$ cat src/rtl/baser_block_lock_ctrl_if.sv
// Block stream into the lock controller and forwarded stream/status out.
// slave = controller side, master = source/sink side.
interface baser_block_lock_ctrl_if #(
  parameter int FRAME_WIDTH = 66
);
  logic                   i_valid;
  logic [FRAME_WIDTH-1:0] i_rx_coded;
  logic [FRAME_WIDTH-1:0] o_rx_coded;
  logic                   o_valid;
  logic                   o_block_lock;
  logic                   o_slip;
  logic [31:0]            o_slip_count;
  logic [31:0]            o_lock_loss_count;
  logic                   o_hi_ber;

  modport slave (
    input  i_valid, i_rx_coded,
    output o_rx_coded, o_valid, o_block_lock, o_slip,
    output o_slip_count, o_lock_loss_count, o_hi_ber
  );

  modport master (
    output i_valid, i_rx_coded,
    input  o_rx_coded, o_valid, o_block_lock, o_slip,
    input  o_slip_count, o_lock_loss_count, o_hi_ber
  );
endinterface

$ cat src/rtl/baser_block_lock_ctrl.sv
// 64B/66B receive block-lock FSM with slip requests and lock statistics.
// Optional hi-BER monitor enabled by defining BASER_LOCK_HI_BER_EN.
module baser_block_lock_ctrl #(
  parameter int DATA_WIDTH       = 64,
  parameter int HDR_WIDTH        = 2,
  parameter int FRAME_WIDTH      = DATA_WIDTH + HDR_WIDTH,
  parameter int SH_CNT_MAX       = 64,
  parameter int INVLD_MAX        = 16,
  parameter int SLIP_WAIT_BLOCKS = 4
`ifdef BASER_LOCK_HI_BER_EN
  ,
  parameter int HIBER_WINDOW     = 1024,
  parameter int HIBER_THRESH     = 97
`endif
) (
  input  logic                    clk,
  input  logic                    i_rst_n,
  baser_block_lock_ctrl_if.slave  bus
);

  localparam int SHW = $clog2(SH_CNT_MAX + 1);
  localparam int IVW = $clog2(INVLD_MAX + 1);
  localparam int WTW = (SLIP_WAIT_BLOCKS > 0) ?
                       $clog2(SLIP_WAIT_BLOCKS + 1) : 1;

  typedef enum logic [1:0] {
    TEST_SH   = 2'd0,
    SLIP      = 2'd1,
    SLIP_WAIT = 2'd2
  } state_t;

  state_t                 state, state_d;
  logic [SHW-1:0]         sh_cnt, sh_d, sh_inc;
  logic [IVW-1:0]         invld_cnt, inv_d, inv_inc;
  logic [WTW-1:0]         wait_cnt, wait_d, wait_inc;
  logic                   lock, lock_d, lost;
  logic                   slip_q, valid_q, hib;
  logic [31:0]            slip_cnt, loss_cnt;
  logic [FRAME_WIDTH-1:0] coded_q;
  logic [HDR_WIDTH-1:0]   hdr;
  logic                   good, bad;

  // 01 = control, 10 = data; 00/11 are invalid headers
  assign hdr     = bus.i_rx_coded[HDR_WIDTH-1:0];
  assign good    = (hdr == HDR_WIDTH'(1)) || (hdr == HDR_WIDTH'(2));
  assign bad     = ~good;
  assign sh_inc  = sh_cnt + SHW'(1);
  assign inv_inc = invld_cnt + IVW'(bad);
  assign wait_inc = wait_cnt + WTW'(1);

  always_comb begin
    state_d = state;
    sh_d    = sh_cnt;
    inv_d   = invld_cnt;
    wait_d  = wait_cnt;
    lock_d  = lock;
    lost    = 1'b0;
    unique case (state)
      TEST_SH: begin
        if (bus.i_valid && !lock) begin
          if (bad) begin
            state_d = SLIP;
          end else if (sh_inc == SHW'(SH_CNT_MAX)) begin
            lock_d = 1'b1;
            sh_d   = '0;
            inv_d  = '0;
          end else begin
            sh_d = sh_inc;
          end
        end else if (bus.i_valid) begin
          // loss of lock wins over the window rollover
          if (inv_inc == IVW'(INVLD_MAX)) begin
            lock_d  = 1'b0;
            lost    = 1'b1;
            state_d = SLIP;
          end else if (sh_inc == SHW'(SH_CNT_MAX)) begin
            sh_d  = '0;
            inv_d = '0;
          end else begin
            sh_d  = sh_inc;
            inv_d = inv_inc;
          end
        end
      end
      SLIP: begin
        sh_d    = '0;
        inv_d   = '0;
        wait_d  = '0;
        state_d = (SLIP_WAIT_BLOCKS == 0) ? TEST_SH : SLIP_WAIT;
      end
      SLIP_WAIT: begin
        if (bus.i_valid) begin
          if (wait_inc == WTW'(SLIP_WAIT_BLOCKS)) begin
            wait_d  = '0;
            state_d = TEST_SH;
          end else begin
            wait_d = wait_inc;
          end
        end
      end
      default: state_d = TEST_SH;
    endcase
  end

  always_ff @(posedge clk or negedge i_rst_n) begin
    if (!i_rst_n) begin
      state     <= TEST_SH;
      sh_cnt    <= '0;
      invld_cnt <= '0;
      wait_cnt  <= '0;
      lock      <= 1'b0;
      slip_q    <= 1'b0;
      valid_q   <= 1'b0;
      slip_cnt  <= '0;
      loss_cnt  <= '0;
      coded_q   <= '0;
    end else begin
      state     <= state_d;
      sh_cnt    <= sh_d;
      invld_cnt <= inv_d;
      wait_cnt  <= wait_d;
      lock      <= lock_d;
      slip_q    <= (state_d == SLIP);
      valid_q   <= bus.i_valid & lock & ~hib;
      coded_q   <= bus.i_rx_coded;
      if (state == SLIP && slip_cnt != '1)
        slip_cnt <= slip_cnt + 32'd1;
      if (lost && loss_cnt != '1)
        loss_cnt <= loss_cnt + 32'd1;
    end
  end

`ifdef BASER_LOCK_HI_BER_EN
  localparam int HWW = $clog2(HIBER_WINDOW + 1);

  logic [HWW-1:0] hb_cnt, hb_bad, hb_inc, hb_bad_inc;
  logic           hb_blk;

  assign hb_blk     = lock & bus.i_valid & (state == TEST_SH);
  assign hb_inc     = hb_cnt + HWW'(1);
  assign hb_bad_inc = hb_bad + HWW'(bad);

  always_ff @(posedge clk or negedge i_rst_n) begin
    if (!i_rst_n) begin
      hb_cnt <= '0;
      hb_bad <= '0;
      hib    <= 1'b0;
    end else if (hb_blk && lost) begin
      hb_cnt <= '0;
      hb_bad <= '0;
    end else if (hb_blk) begin
      if (hb_bad_inc >= HWW'(HIBER_THRESH))
        hib <= 1'b1;
      if (hb_inc == HWW'(HIBER_WINDOW)) begin
        if (hb_bad_inc < HWW'(HIBER_THRESH))
          hib <= 1'b0;
        hb_cnt <= '0;
        hb_bad <= '0;
      end else begin
        hb_cnt <= hb_inc;
        hb_bad <= hb_bad_inc;
      end
    end
  end
`else
  assign hib = 1'b0;
`endif

  assign bus.o_rx_coded        = coded_q;
  assign bus.o_valid           = valid_q;
  assign bus.o_block_lock      = lock;
  assign bus.o_slip            = slip_q;
  assign bus.o_slip_count      = slip_cnt;
  assign bus.o_lock_loss_count = loss_cnt;
  assign bus.o_hi_ber          = hib;

endmodule

$ cat src/flat_wrapper.sv
// flat-port wrapper written by rule: the top's interface ports become plain ports
module baser_block_lock_ctrl_flat 
#(
  parameter int DATA_WIDTH       = 64,
  parameter int HDR_WIDTH        = 2,
  parameter int FRAME_WIDTH      = DATA_WIDTH + HDR_WIDTH,
  parameter int SH_CNT_MAX       = 64,
  parameter int INVLD_MAX        = 16,
  parameter int SLIP_WAIT_BLOCKS = 4

)
  (clk, i_rst_n, bus_i_valid, bus_i_rx_coded, bus_o_rx_coded, bus_o_valid, bus_o_block_lock, bus_o_slip, bus_o_slip_count, bus_o_lock_loss_count, bus_o_hi_ber);
  baser_block_lock_ctrl_if #(.FRAME_WIDTH(FRAME_WIDTH)) bus_i ();
  input  logic clk;
  input  logic i_rst_n;
  input wire logic [$bits(bus_i.i_valid)-1:0] bus_i_valid;
  input wire logic [$bits(bus_i.i_rx_coded)-1:0] bus_i_rx_coded;
  output wire logic [$bits(bus_i.o_rx_coded)-1:0] bus_o_rx_coded;
  output wire logic [$bits(bus_i.o_valid)-1:0] bus_o_valid;
  output wire logic [$bits(bus_i.o_block_lock)-1:0] bus_o_block_lock;
  output wire logic [$bits(bus_i.o_slip)-1:0] bus_o_slip;
  output wire logic [$bits(bus_i.o_slip_count)-1:0] bus_o_slip_count;
  output wire logic [$bits(bus_i.o_lock_loss_count)-1:0] bus_o_lock_loss_count;
  output wire logic [$bits(bus_i.o_hi_ber)-1:0] bus_o_hi_ber;
  assign bus_i.i_valid = bus_i_valid;
  assign bus_i.i_rx_coded = bus_i_rx_coded;
  assign bus_o_rx_coded = bus_i.o_rx_coded;
  assign bus_o_valid = bus_i.o_valid;
  assign bus_o_block_lock = bus_i.o_block_lock;
  assign bus_o_slip = bus_i.o_slip;
  assign bus_o_slip_count = bus_i.o_slip_count;
  assign bus_o_lock_loss_count = bus_i.o_lock_loss_count;
  assign bus_o_hi_ber = bus_i.o_hi_ber;
  baser_block_lock_ctrl #(.DATA_WIDTH(DATA_WIDTH), .HDR_WIDTH(HDR_WIDTH), .FRAME_WIDTH(FRAME_WIDTH), .SH_CNT_MAX(SH_CNT_MAX), .INVLD_MAX(INVLD_MAX), .SLIP_WAIT_BLOCKS(SLIP_WAIT_BLOCKS)) u_core (.clk(clk), .i_rst_n(i_rst_n), .bus(bus_i));
endmodule
$ cat config.mk
export PLATFORM = ihp-sg13g2
export DESIGN_NAME = baser_block_lock_ctrl_flat
export DESIGN_NICKNAME = d
export VERILOG_FILES = /design/src/rtl/baser_block_lock_ctrl_if.sv /design/src/rtl/baser_block_lock_ctrl.sv /design/src/flat_wrapper.sv
export SDC_FILE = /design/constraint.sdc
export NUM_CORES = 1
export LEC_CHECK = 0
export ABC_CLOCK_PERIOD_IN_PS = 3500
export BUFFER_PORTS_ARGS = -buffer_cell sg13g2_buf_2
export CAP_MARGIN = 0
export CORE_MARGIN = 18
export CORE_UTILIZATION = 45
export CTS_CLUSTER_DIAMETER = 50
export DETAILED_ROUTE_END_ITERATION = 6
export PLACE_DENSITY = 0.81
export SYNTH_ARGS = -nofsm -noshare
export SYNTH_HDL_FRONTEND = slang
export SYNTH_SLANG_ARGS = --single-unit
$ cat constraint.sdc
create_clock -name clk -period 3.5 [get_ports clk]
set_input_delay 1.05 -clock clk [delete_from_list [all_inputs] [get_ports clk]]
set_output_delay 1.05 -clock clk [all_outputs]
set_load 0.01 [all_outputs]
==> results of run 1 <==
-- cell type report --
type                    instances  area share [%]
clock buffers                  49            10.6
clock inverters                11           0.421
inverters                      12           0.459
multi-input cells             296            22.6
flip-flops and latches        149            51.3
tie cells                       1          0.0510
repair buffers                235            14.6
-- synth_stat cells --
master / number
a22oi_1: 2
xor2_1: 15
nand2_1: 36
nor4_1: 6
a221oi_1: 1
nor2_1: 14
xnor2_1: 42
dfrbpq_1: 149
tielo: 1
nor2_2: 1
nor3_2: 2
o21ai_1: 21
a21oi_1: 8
nand3_1: 32
or4_1: 5
and3_1: 8
nand3b_1: 3
nor3_1: 14
a21oi_2: 1
and2_1: 16
and4_1: 14
or3_1: 5
mux2_1: 3
buf_2: 12
nand2b_1: 10
nor2b_1: 10
a21o_1: 5
nor4_2: 2
inv_1: 12
or2_1: 1
buf_1: 11
nand4_1: 19
-- sequential cells by signal (all words and copies together), names as in the netlist --
register	flops
u_core.wait_cnt	3
u_core.bus.o_valid	1
u_core.bus.o_slip	1
u_core.bus.o_block_lock	1
u_core.invld_cnt	5
u_core.bus.o_slip_count	32
u_core.sh_cnt	7
u_core.bus.o_lock_loss_count	32
u_core.state	1
u_core.bus.o_rx_coded	66
-- logic make-up (layout without fill, tap and decap cells) --
| logic type | after synthesis | count (layout) |
|---|---|---|
| simple gates | 198 | 198 |
| xor+xnor | 57 | 57 |
| flops | 149 | 149 |
| other cells | 1 | 1 |
| compound gates | 38 | 38 |
| buf+inv | 35 | 307 |
| mux | 3 | 3 |
-- where the power goes --
group / switching, mW / internal, mW
clock network: 0.611 / 1.36
registers: 0.0709 / 2.44
logic: 0.208 / 0.164
total: 0.891 / 3.97
-- path summary, 6_finish.rpt --
kind | startpoint | to | cells past startpoint
min in group asynchronous | i_rst_n | u_core.bus.o_rx_coded[43] | 2
max in group asynchronous | i_rst_n | u_core.bus.o_rx_coded[0] | 4
worst min-delay path | u_core.wait_cnt[2] | u_core.wait_cnt[2] | 1
worst min register to register | u_core.wait_cnt[2] | u_core.wait_cnt[2] | 1
worst max-delay path | bus_i_rx_coded[1] | u_core.bus.o_lock_loss_count[30] | 8
worst max register to register | u_core.invld_cnt[0] | u_core.bus.o_lock_loss_count[30] | 7
-- routing by layer --
layer | GRT usage [%] | up-vias
Metal1 | - | 2306
Metal2 | 23.9 | 2122
Metal3 | 13.4 | 102
Metal4 | 0 | 5
Metal5 | 0 | -
-- critical path: stages --
cell,delay [ns]
buf_2,0.06
xnor2_1,0.27
mux2_1,0.21
nand3_1,0.27
nor4_1,0.57
buf_1,0.23
nand3_1,0.14
xnor2_1,0.11
-- stage by stage --
step / hold WS (ns) / std cells / power (mW) / setup WS [ns] / instance area (µm²)
after floorplan: 0.257 / 481 / 2.74 / 1.27 / 10800
after global placement: 0.272 / 693 / 2.88 / 0.625 / 12700
after detailed placement: 0.272 / 693 / 2.90 / 0.497 / 12700
after CTS: 0.280 / 753 / 4.87 / 0.850 / 14200
after global routing: 0.298 / 753 / 5.01 / 0.654 / 14200
final: 0.279 / 753 / 4.86 / 0.835 / 14200
==> flow_summary.ini, run 1 <==
[outcome]
outcome = complete, but fails checks
violations = max-fanout violations

[sta]
min_period_ns = 2.67
drv_fanout = 1
timing.slew.headroom_pct = 75.8
setup_tns_ns = 0
min_period_over_period_pct = 76.2
rsz0062_at_grt = no
fmax_mhz = 375
finalHoldViolCount = 0
clock_skew_ns = 0.00863
setup_viol = 0
slew_violations = 0
tightest_slew_ns = 0.606

[logic_synthesis]
synth_top_area_share_pct = 67.8
synth_comb_area_leader = simple AND/OR/NAND/NOR gates
yosysTopAreaCell = dfrbpq_1
syn-instance-count = 481
synthSimpleGateAreaFrac_pct = 18.1
syn-num-nets = 550
synth-seq-area-share_pct = 67.8
synth_xor_area_share_pct = 7.68
ys_warn_count = 1
syn_area_um2 = 10800
synthTopCellsByArea = dfrbpq_1 68%, xnor2_1 5.7%, nand3_1 2.7%
ys_seq_elements = 149
synth-compound-area-share_pct = 3.50
synthMuxAreaShare_pct = 0.505
synth_cell_type_count = 32
syn_area_per_cell_um2 = 22.4

[pwr]
power_density_nw_per_um2 = 342
ir_drop_mv = 3.03
power_leakage_nw = 692

[grt]
gr-total-overflow = 0
grtUsageTotal_pct = 9.05
first_global_vias = 4675
grt_max_degree = 17
antenna_found_initial = 0
grt_pass1_wl_um = 37400

[final_layout]
final_common_cell = buf_2
fill_cells = 1089
fin_nets = 813
seqCellArea_um2 = 7300
multiInputGateArea_um2 = 3210
syn2layout_area_growth_pct = 32.0
drive_gt1_share_pct = 34.0
final_util_pct = 61.0
antenna_cells = 0
final_cell_mix = 201 x buf_2, 149 x dfrbpq_1, 42 x xnor2_1, 36 x nand2_1, 34 x buf_1

[routing]
wl_metal2_um = 13700
dr_wl_metal4_um = 492
highest_layer = Metal5
postRouteAntennaNets = 0
drtPass1Iterations = 4
via_count = 4535
metal3_length_um = 10700
routedWlPerCell_um = 33.2
vias_per_cell = 6.02
first_iter_violations = 273
drt_wl_total_um = 25000
drc = 0

[placed_design]
gp_congestion = 0.543
dp_hpwl_um = 17700
numPortBuffers = 201

[floorplanning]
pin_count = 203
tap_cells = 0
die_h_um = 191
core_um2 = 23300
die_w_um = 191
rows = 40
start_util_pct = 46.2
dieArea_um2 = 36400

[setup_path]
worstSetupStartpointType = input port
worstPathRequired_ns = 3.74
worstSetupEndpointType = flip-flop
r2r_slack_ns = 1.55
arrival_ns = 2.91
path_max_fanout = 7
critical_path_class = input port to flip-flop

[min_path]
worstHoldPathType = flip-flop to flip-flop

[clocking]
cts_hold_buffers = 0
cts_setup_buffers = 0
cts.sinks = 149
clk_latency_ns = 0.37
htreeDepth = 5
clock_path_buffers = 3
root_buffer = buf_8
clkTransAtPathRegs_ns = 0.02
cts_resized = 0
cts_buffers = 49
tritoncts = done

[flow_run]
maxCapViolCount = 0
Power figures use the tool's default switching activity.
==> inputs of run 2 (changes only) <==
Settings changed: ABC_CLOCK_PERIOD_IN_PS 3500 to 2650.
Clock period 3.5 ns to 2.65 ns, I/O delays scaled along.
==> flow_summary.ini, run 2 (same netlist as run 1, synthesis figures left out) <==
[clocking]
cts_buffers = 49
cts_setup_buffers = 0
tritoncts = done
clkTransAtPathRegs_ns = 0.02
htreeDepth = 5
cts_resized = 0
cts_hold_buffers = 0
clock_path_buffers = 3
root_buffer = buf_8
clk_latency_ns = 0.37
cts.sinks = 149

[routing]
dr_wl_metal4_um = 396
drtPass1Iterations = 4
highest_layer = Metal4
wl_metal2_um = 14200
metal3_length_um = 10900
first_iter_violations = 324
vias_per_cell = 6.06
drc = 0
postRouteAntennaNets = 0
routedWlPerCell_um = 33.5
via_count = 4605
drt_wl_total_um = 25400

[floorplanning]
die_h_um = 191
core_um2 = 23300
dieArea_um2 = 36400
start_util_pct = 46.2
die_w_um = 191
pin_count = 203
rows = 40
tap_cells = 0

[sta]
timing.slew.headroom_pct = 84.9
tightest_slew_ns = 0.378
fmax_mhz = 478
setup_viol = 0
setup_tns_ns = 0
min_period_ns = 2.09
min_period_over_period_pct = 79.0
rsz0062_at_grt = no
clock_skew_ns = 0.0181
finalHoldViolCount = 0
slew_violations = 0
drv_fanout = 1

[pwr]
power_mw = 6.43
power_density_nw_per_um2 = 450
power_leakage_nw = 690
ir_drop_mv = 6.47

[final_layout]
antenna_cells = 0
seqCellArea_um2 = 7300
fin_nets = 820
final_common_cell = buf_2
final_cell_mix = 203 x buf_2, 149 x dfrbpq_1, 42 x xnor2_1, 39 x buf_1, 36 x nand2_1
syn2layout_area_growth_pct = 32.5
drive_gt1_share_pct = 33.9
largest_reg_flops = 66
multiInputGateArea_um2 = 3210
fill_cells = 1083
final_util_pct = 61.3

[min_path]
whs_path_depth = 1
worstHoldPathType = flip-flop to flip-flop

[setup_path]
worstPathRequired_ns = 2.87
rr_worst_depth = 8
worstSetupStartpointType = input port
path_max_fanout = 8
crit_family = compound AO/OA/AOI/OAI gates
arrival_ns = 2.31
worstSetupEndpointType = flip-flop
crit_slowest_cell = o21ai_1
critical_path_class = input port to flip-flop
crit_cells = 8
path_buf_inv = 2
max_stage_delay_ns = 0.35
worstPathCellList = buf_2, xnor2_1, and3_1, a22oi_1, buf_1, o21ai_1, or4_1, nand3_1

[placed_design]
numPortBuffers = 201
gp_congestion = 0.534
dp_hpwl_um = 17800

[grt]
grt_max_degree = 17
gr-total-overflow = 0
first_global_vias = 4769
grtUsageTotal_pct = 9.27
antenna_found_initial = 0
grt_pass1_wl_um = 38000

[flow_run]
maxCapViolCount = 0

[outcome]
violations = max-fanout violations
outcome = complete, but fails checks
## run 2: final cells by class
class                      instances  area share [%]
multi-input combinational        296            22.5
inverter                          12           0.458
clock inverter                    11           0.419
timing repair buffer             242            14.9
clock buffer                      49            10.5
tie                                1          0.0508
sequential                       149            51.1
## run 2: power by group
group,switching [mW],internal [mW]
Combinational,0.286,0.218
Sequential,0.0943,3.23
Clock,0.802,1.80
Total,1.18,5.24
## run 2: per-stage QoR
stage	cell area, µm²	hold WS [ns]	instances	worst slack [ns]
final	14300	0.283	760	0.558
after global routing	14300	0.297	760	0.429
after CTS	14300	0.284	760	0.564
after detailed placement	12700	0.276	700	0.223
after global placement	12700	0.270	700	0.267
after floorplan	10800	0.257	481	0.678
## run 2: worst paths after layout
path / from / to / slack [ns]
min reg2reg: u_core.wait_cnt[2] / u_core.wait_cnt[2] / 0.28
min: u_core.wait_cnt[2] / u_core.wait_cnt[2] / 0.28
max: bus_i_rx_coded[1] / u_core.sh_cnt[2] / 0.56
min in group asynchronous: i_rst_n / u_core.bus.o_slip_count[16] / 0.83
max reg2reg: u_core.state[1] / u_core.bus.o_lock_loss_count[29] / 0.89
max in group asynchronous: i_rst_n / u_core.bus.o_lock_loss_count[17] / 1.28
## run 2: worst reg2reg max path: cells and delay by family (launching register included)
kind                   cells  stage delay [ns]
AND/OR/NAND/NOR            5             0.99
XOR/XNOR                   1             0.12
flip-flops                 1             0.24
buffers and inverters      2             0.31
## run 2: metal layers
layer   vias to the layer above  GRT usage [%]
Metal5                        -              0
Metal2                     2214           24.8
Metal3                       70           13.5
Metal1                     2321              -
Metal4                        0          0.160
==> inputs of run 3 (changes only) <==
Settings changed: ABC_CLOCK_PERIOD_IN_PS 2650 to 2200.
Clock period 2.65 ns to 2.2 ns, I/O delays scaled along.
==> flow_summary.ini, run 3 (same netlist as run 1, synthesis figures left out) <==
[final_layout]
fin_nets = 829
design_area_um2 = 14300
final_util_pct = 61.6
final_cell_mix = 205 x buf_2, 149 x dfrbpq_1, 46 x buf_1, 42 x xnor2_1, 36 x nand2_1
fill_cells = 1051
fin_cells = 769
drive_gt1_share_pct = 33.8
largest_reg_flops = 66
final_common_cell = buf_2
antenna_cells = 0
syn2layout_area_growth_pct = 33.1

[setup_path]
reg2reg_to = u_core.bus.o_lock_loss_count[28]
arrival_ns = 2.19
critical_path_class = input port to flip-flop
rr_worst_depth = 9
worstSetupStartpointType = input port
crit_path_start = bus_i_rx_coded[1]
crit_family = simple AND/OR/NAND/NOR gates
r2r-start = u_core.state[1]
worstPathCellList = buf_2, xnor2_1, and3_1, a22oi_1, nor4_1, buf_1, buf_1, nand3_1, xnor2_1
worstSetupEndpointType = flip-flop
r2r_slack_ns = 0.43
max_stage_delay_ns = 0.27
path_buf_inv = 3
crit_cells = 9
crit_slowest_cell = xnor2_1
crit_end = u_core.bus.o_lock_loss_count[28]
worstPathRequired_ns = 2.44
path_max_fanout = 8

[routing]
routedWlPerCell_um = 32.0
first_iter_violations = 244
vias_per_cell = 5.98
drt_wl_total_um = 24600
drc = 0
via_count = 4597
drtPass1Iterations = 5
postRouteAntennaNets = 0

[flow_run]
maxCapViolCount = 0

[placed_design]
dp_cells = 709
numPortBuffers = 201
gp_congestion = 0.547
pre_cts_ws_ns = -0.0217
place_area_um2 = 12800
dp_hpwl_um = 18000

[floorplanning]
die_h_um = 191
rows = 40
die_w_um = 191
core_um2 = 23300
dieArea_um2 = 36400
tap_cells = 0
start_util_pct = 46.2
pin_count = 203

[grt]
first_global_vias = 4769
grtUsageTotal_pct = 8.94
grt_max_degree = 17
antenna_found_initial = 0
grt_pass1_wl_um = 37000
gr-total-overflow = 0

[sta]
setup_viol = 0
min_period_over_period_pct = 88.6
min_period_ns = 1.95
fmax_mhz = 513
fin_ws_ns = 0.252
tightest_slew_ns = 0.356
rsz0062_at_grt = no
drv_fanout = 1
clock_skew_ns = 0.00787
slew_violations = 0
timing.slew.headroom_pct = 85.8
hold_ws_ns = 0.285
finalHoldViolCount = 0

[clocking]
cts_hold_buffers = 0
clock_path_buffers = 3
clk_latency_ns = 0.37
cts_buffers = 49
cts_resized = 0
htreeDepth = 5
cts_setup_buffers = 0
tritoncts = done
root_buffer = buf_8
cts.sinks = 149
clkTransAtPathRegs_ns = 0.03

[outcome]
outcome = complete, but fails checks
violations = max-fanout violations

[pwr]
power_leakage_nw = 692
power_density_nw_per_um2 = 539
ir_drop_mv = 10.3

[min_path]
whs_path_depth = 1
worstHoldPathType = flip-flop to flip-flop
-- run 3: worst register-to-register path, stage delays in order (launching register included) --
cell	delay (ns)
dfrbpq_1	0.17
buf_1	0.14
nand2b_1	0.17
nor2_1	0.16
nand3_1	0.22
nor4_1	0.22
buf_1	0.21
buf_1	0.13
nand3_1	0.11
xnor2_1	0.11
-- run 3: cell type report --
type | instances | area [µm²] | area share (%)
clock inverters | 11 | 59.9 | 0.417
repair buffers | 251 | 2190 | 15.3
flip-flops and latches | 149 | 7300 | 50.9
tie cells | 1 | 7.26 | 0.0506
clock buffers | 49 | 1500 | 10.5
multi-input cells | 296 | 3210 | 22.4
inverters | 12 | 65.3 | 0.455
-- run 3: how the worst min path moves through the flow --
stage | from | endpoint | slack (ns)
after floorplan | u_core.sh_cnt[6] | u_core.sh_cnt[6] | 0.26
after global placement | u_core.wait_cnt[2] | u_core.wait_cnt[2] | 0.27
after detailed placement | u_core.sh_cnt[6] | u_core.sh_cnt[6] | 0.27
after CTS | u_core.sh_cnt[6] | u_core.sh_cnt[6] | 0.28
after global routing | u_core.sh_cnt[6] | u_core.sh_cnt[6] | 0.30
final | u_core.wait_cnt[2] | u_core.wait_cnt[2] | 0.29
-- run 3: stage by stage --
stage               setup TNS, ns  power, mW
floorplan                       0       4.36
global placement                0       4.58
detailed placement        -0.0285       4.62
CTS                             0       7.75
global route                    0       7.95
finish                          0       7.73
-- run 3: report_power, final --
part	switching (mW)	internal (mW)
Sequential	0.105	3.89
Combinational	0.347	0.270
Clock	0.953	2.17
Total	1.40	6.32
-- run 3: per-layer routing --
| layer | vias up | wire length [µm] | track usage, % | part of all wire [%] |
|---|---|---|---|---|
| Metal1 | 2341 | - | - | - |
| Metal2 | 2128 | 13200 | 23.2 | 53 |
| Metal3 | 126 | 10800 | 13.5 | 44 |
| Metal4 | 2 | 694 | 0.160 | 2.8 |
| Metal5 | - | 16 | 0 | 0.065 |
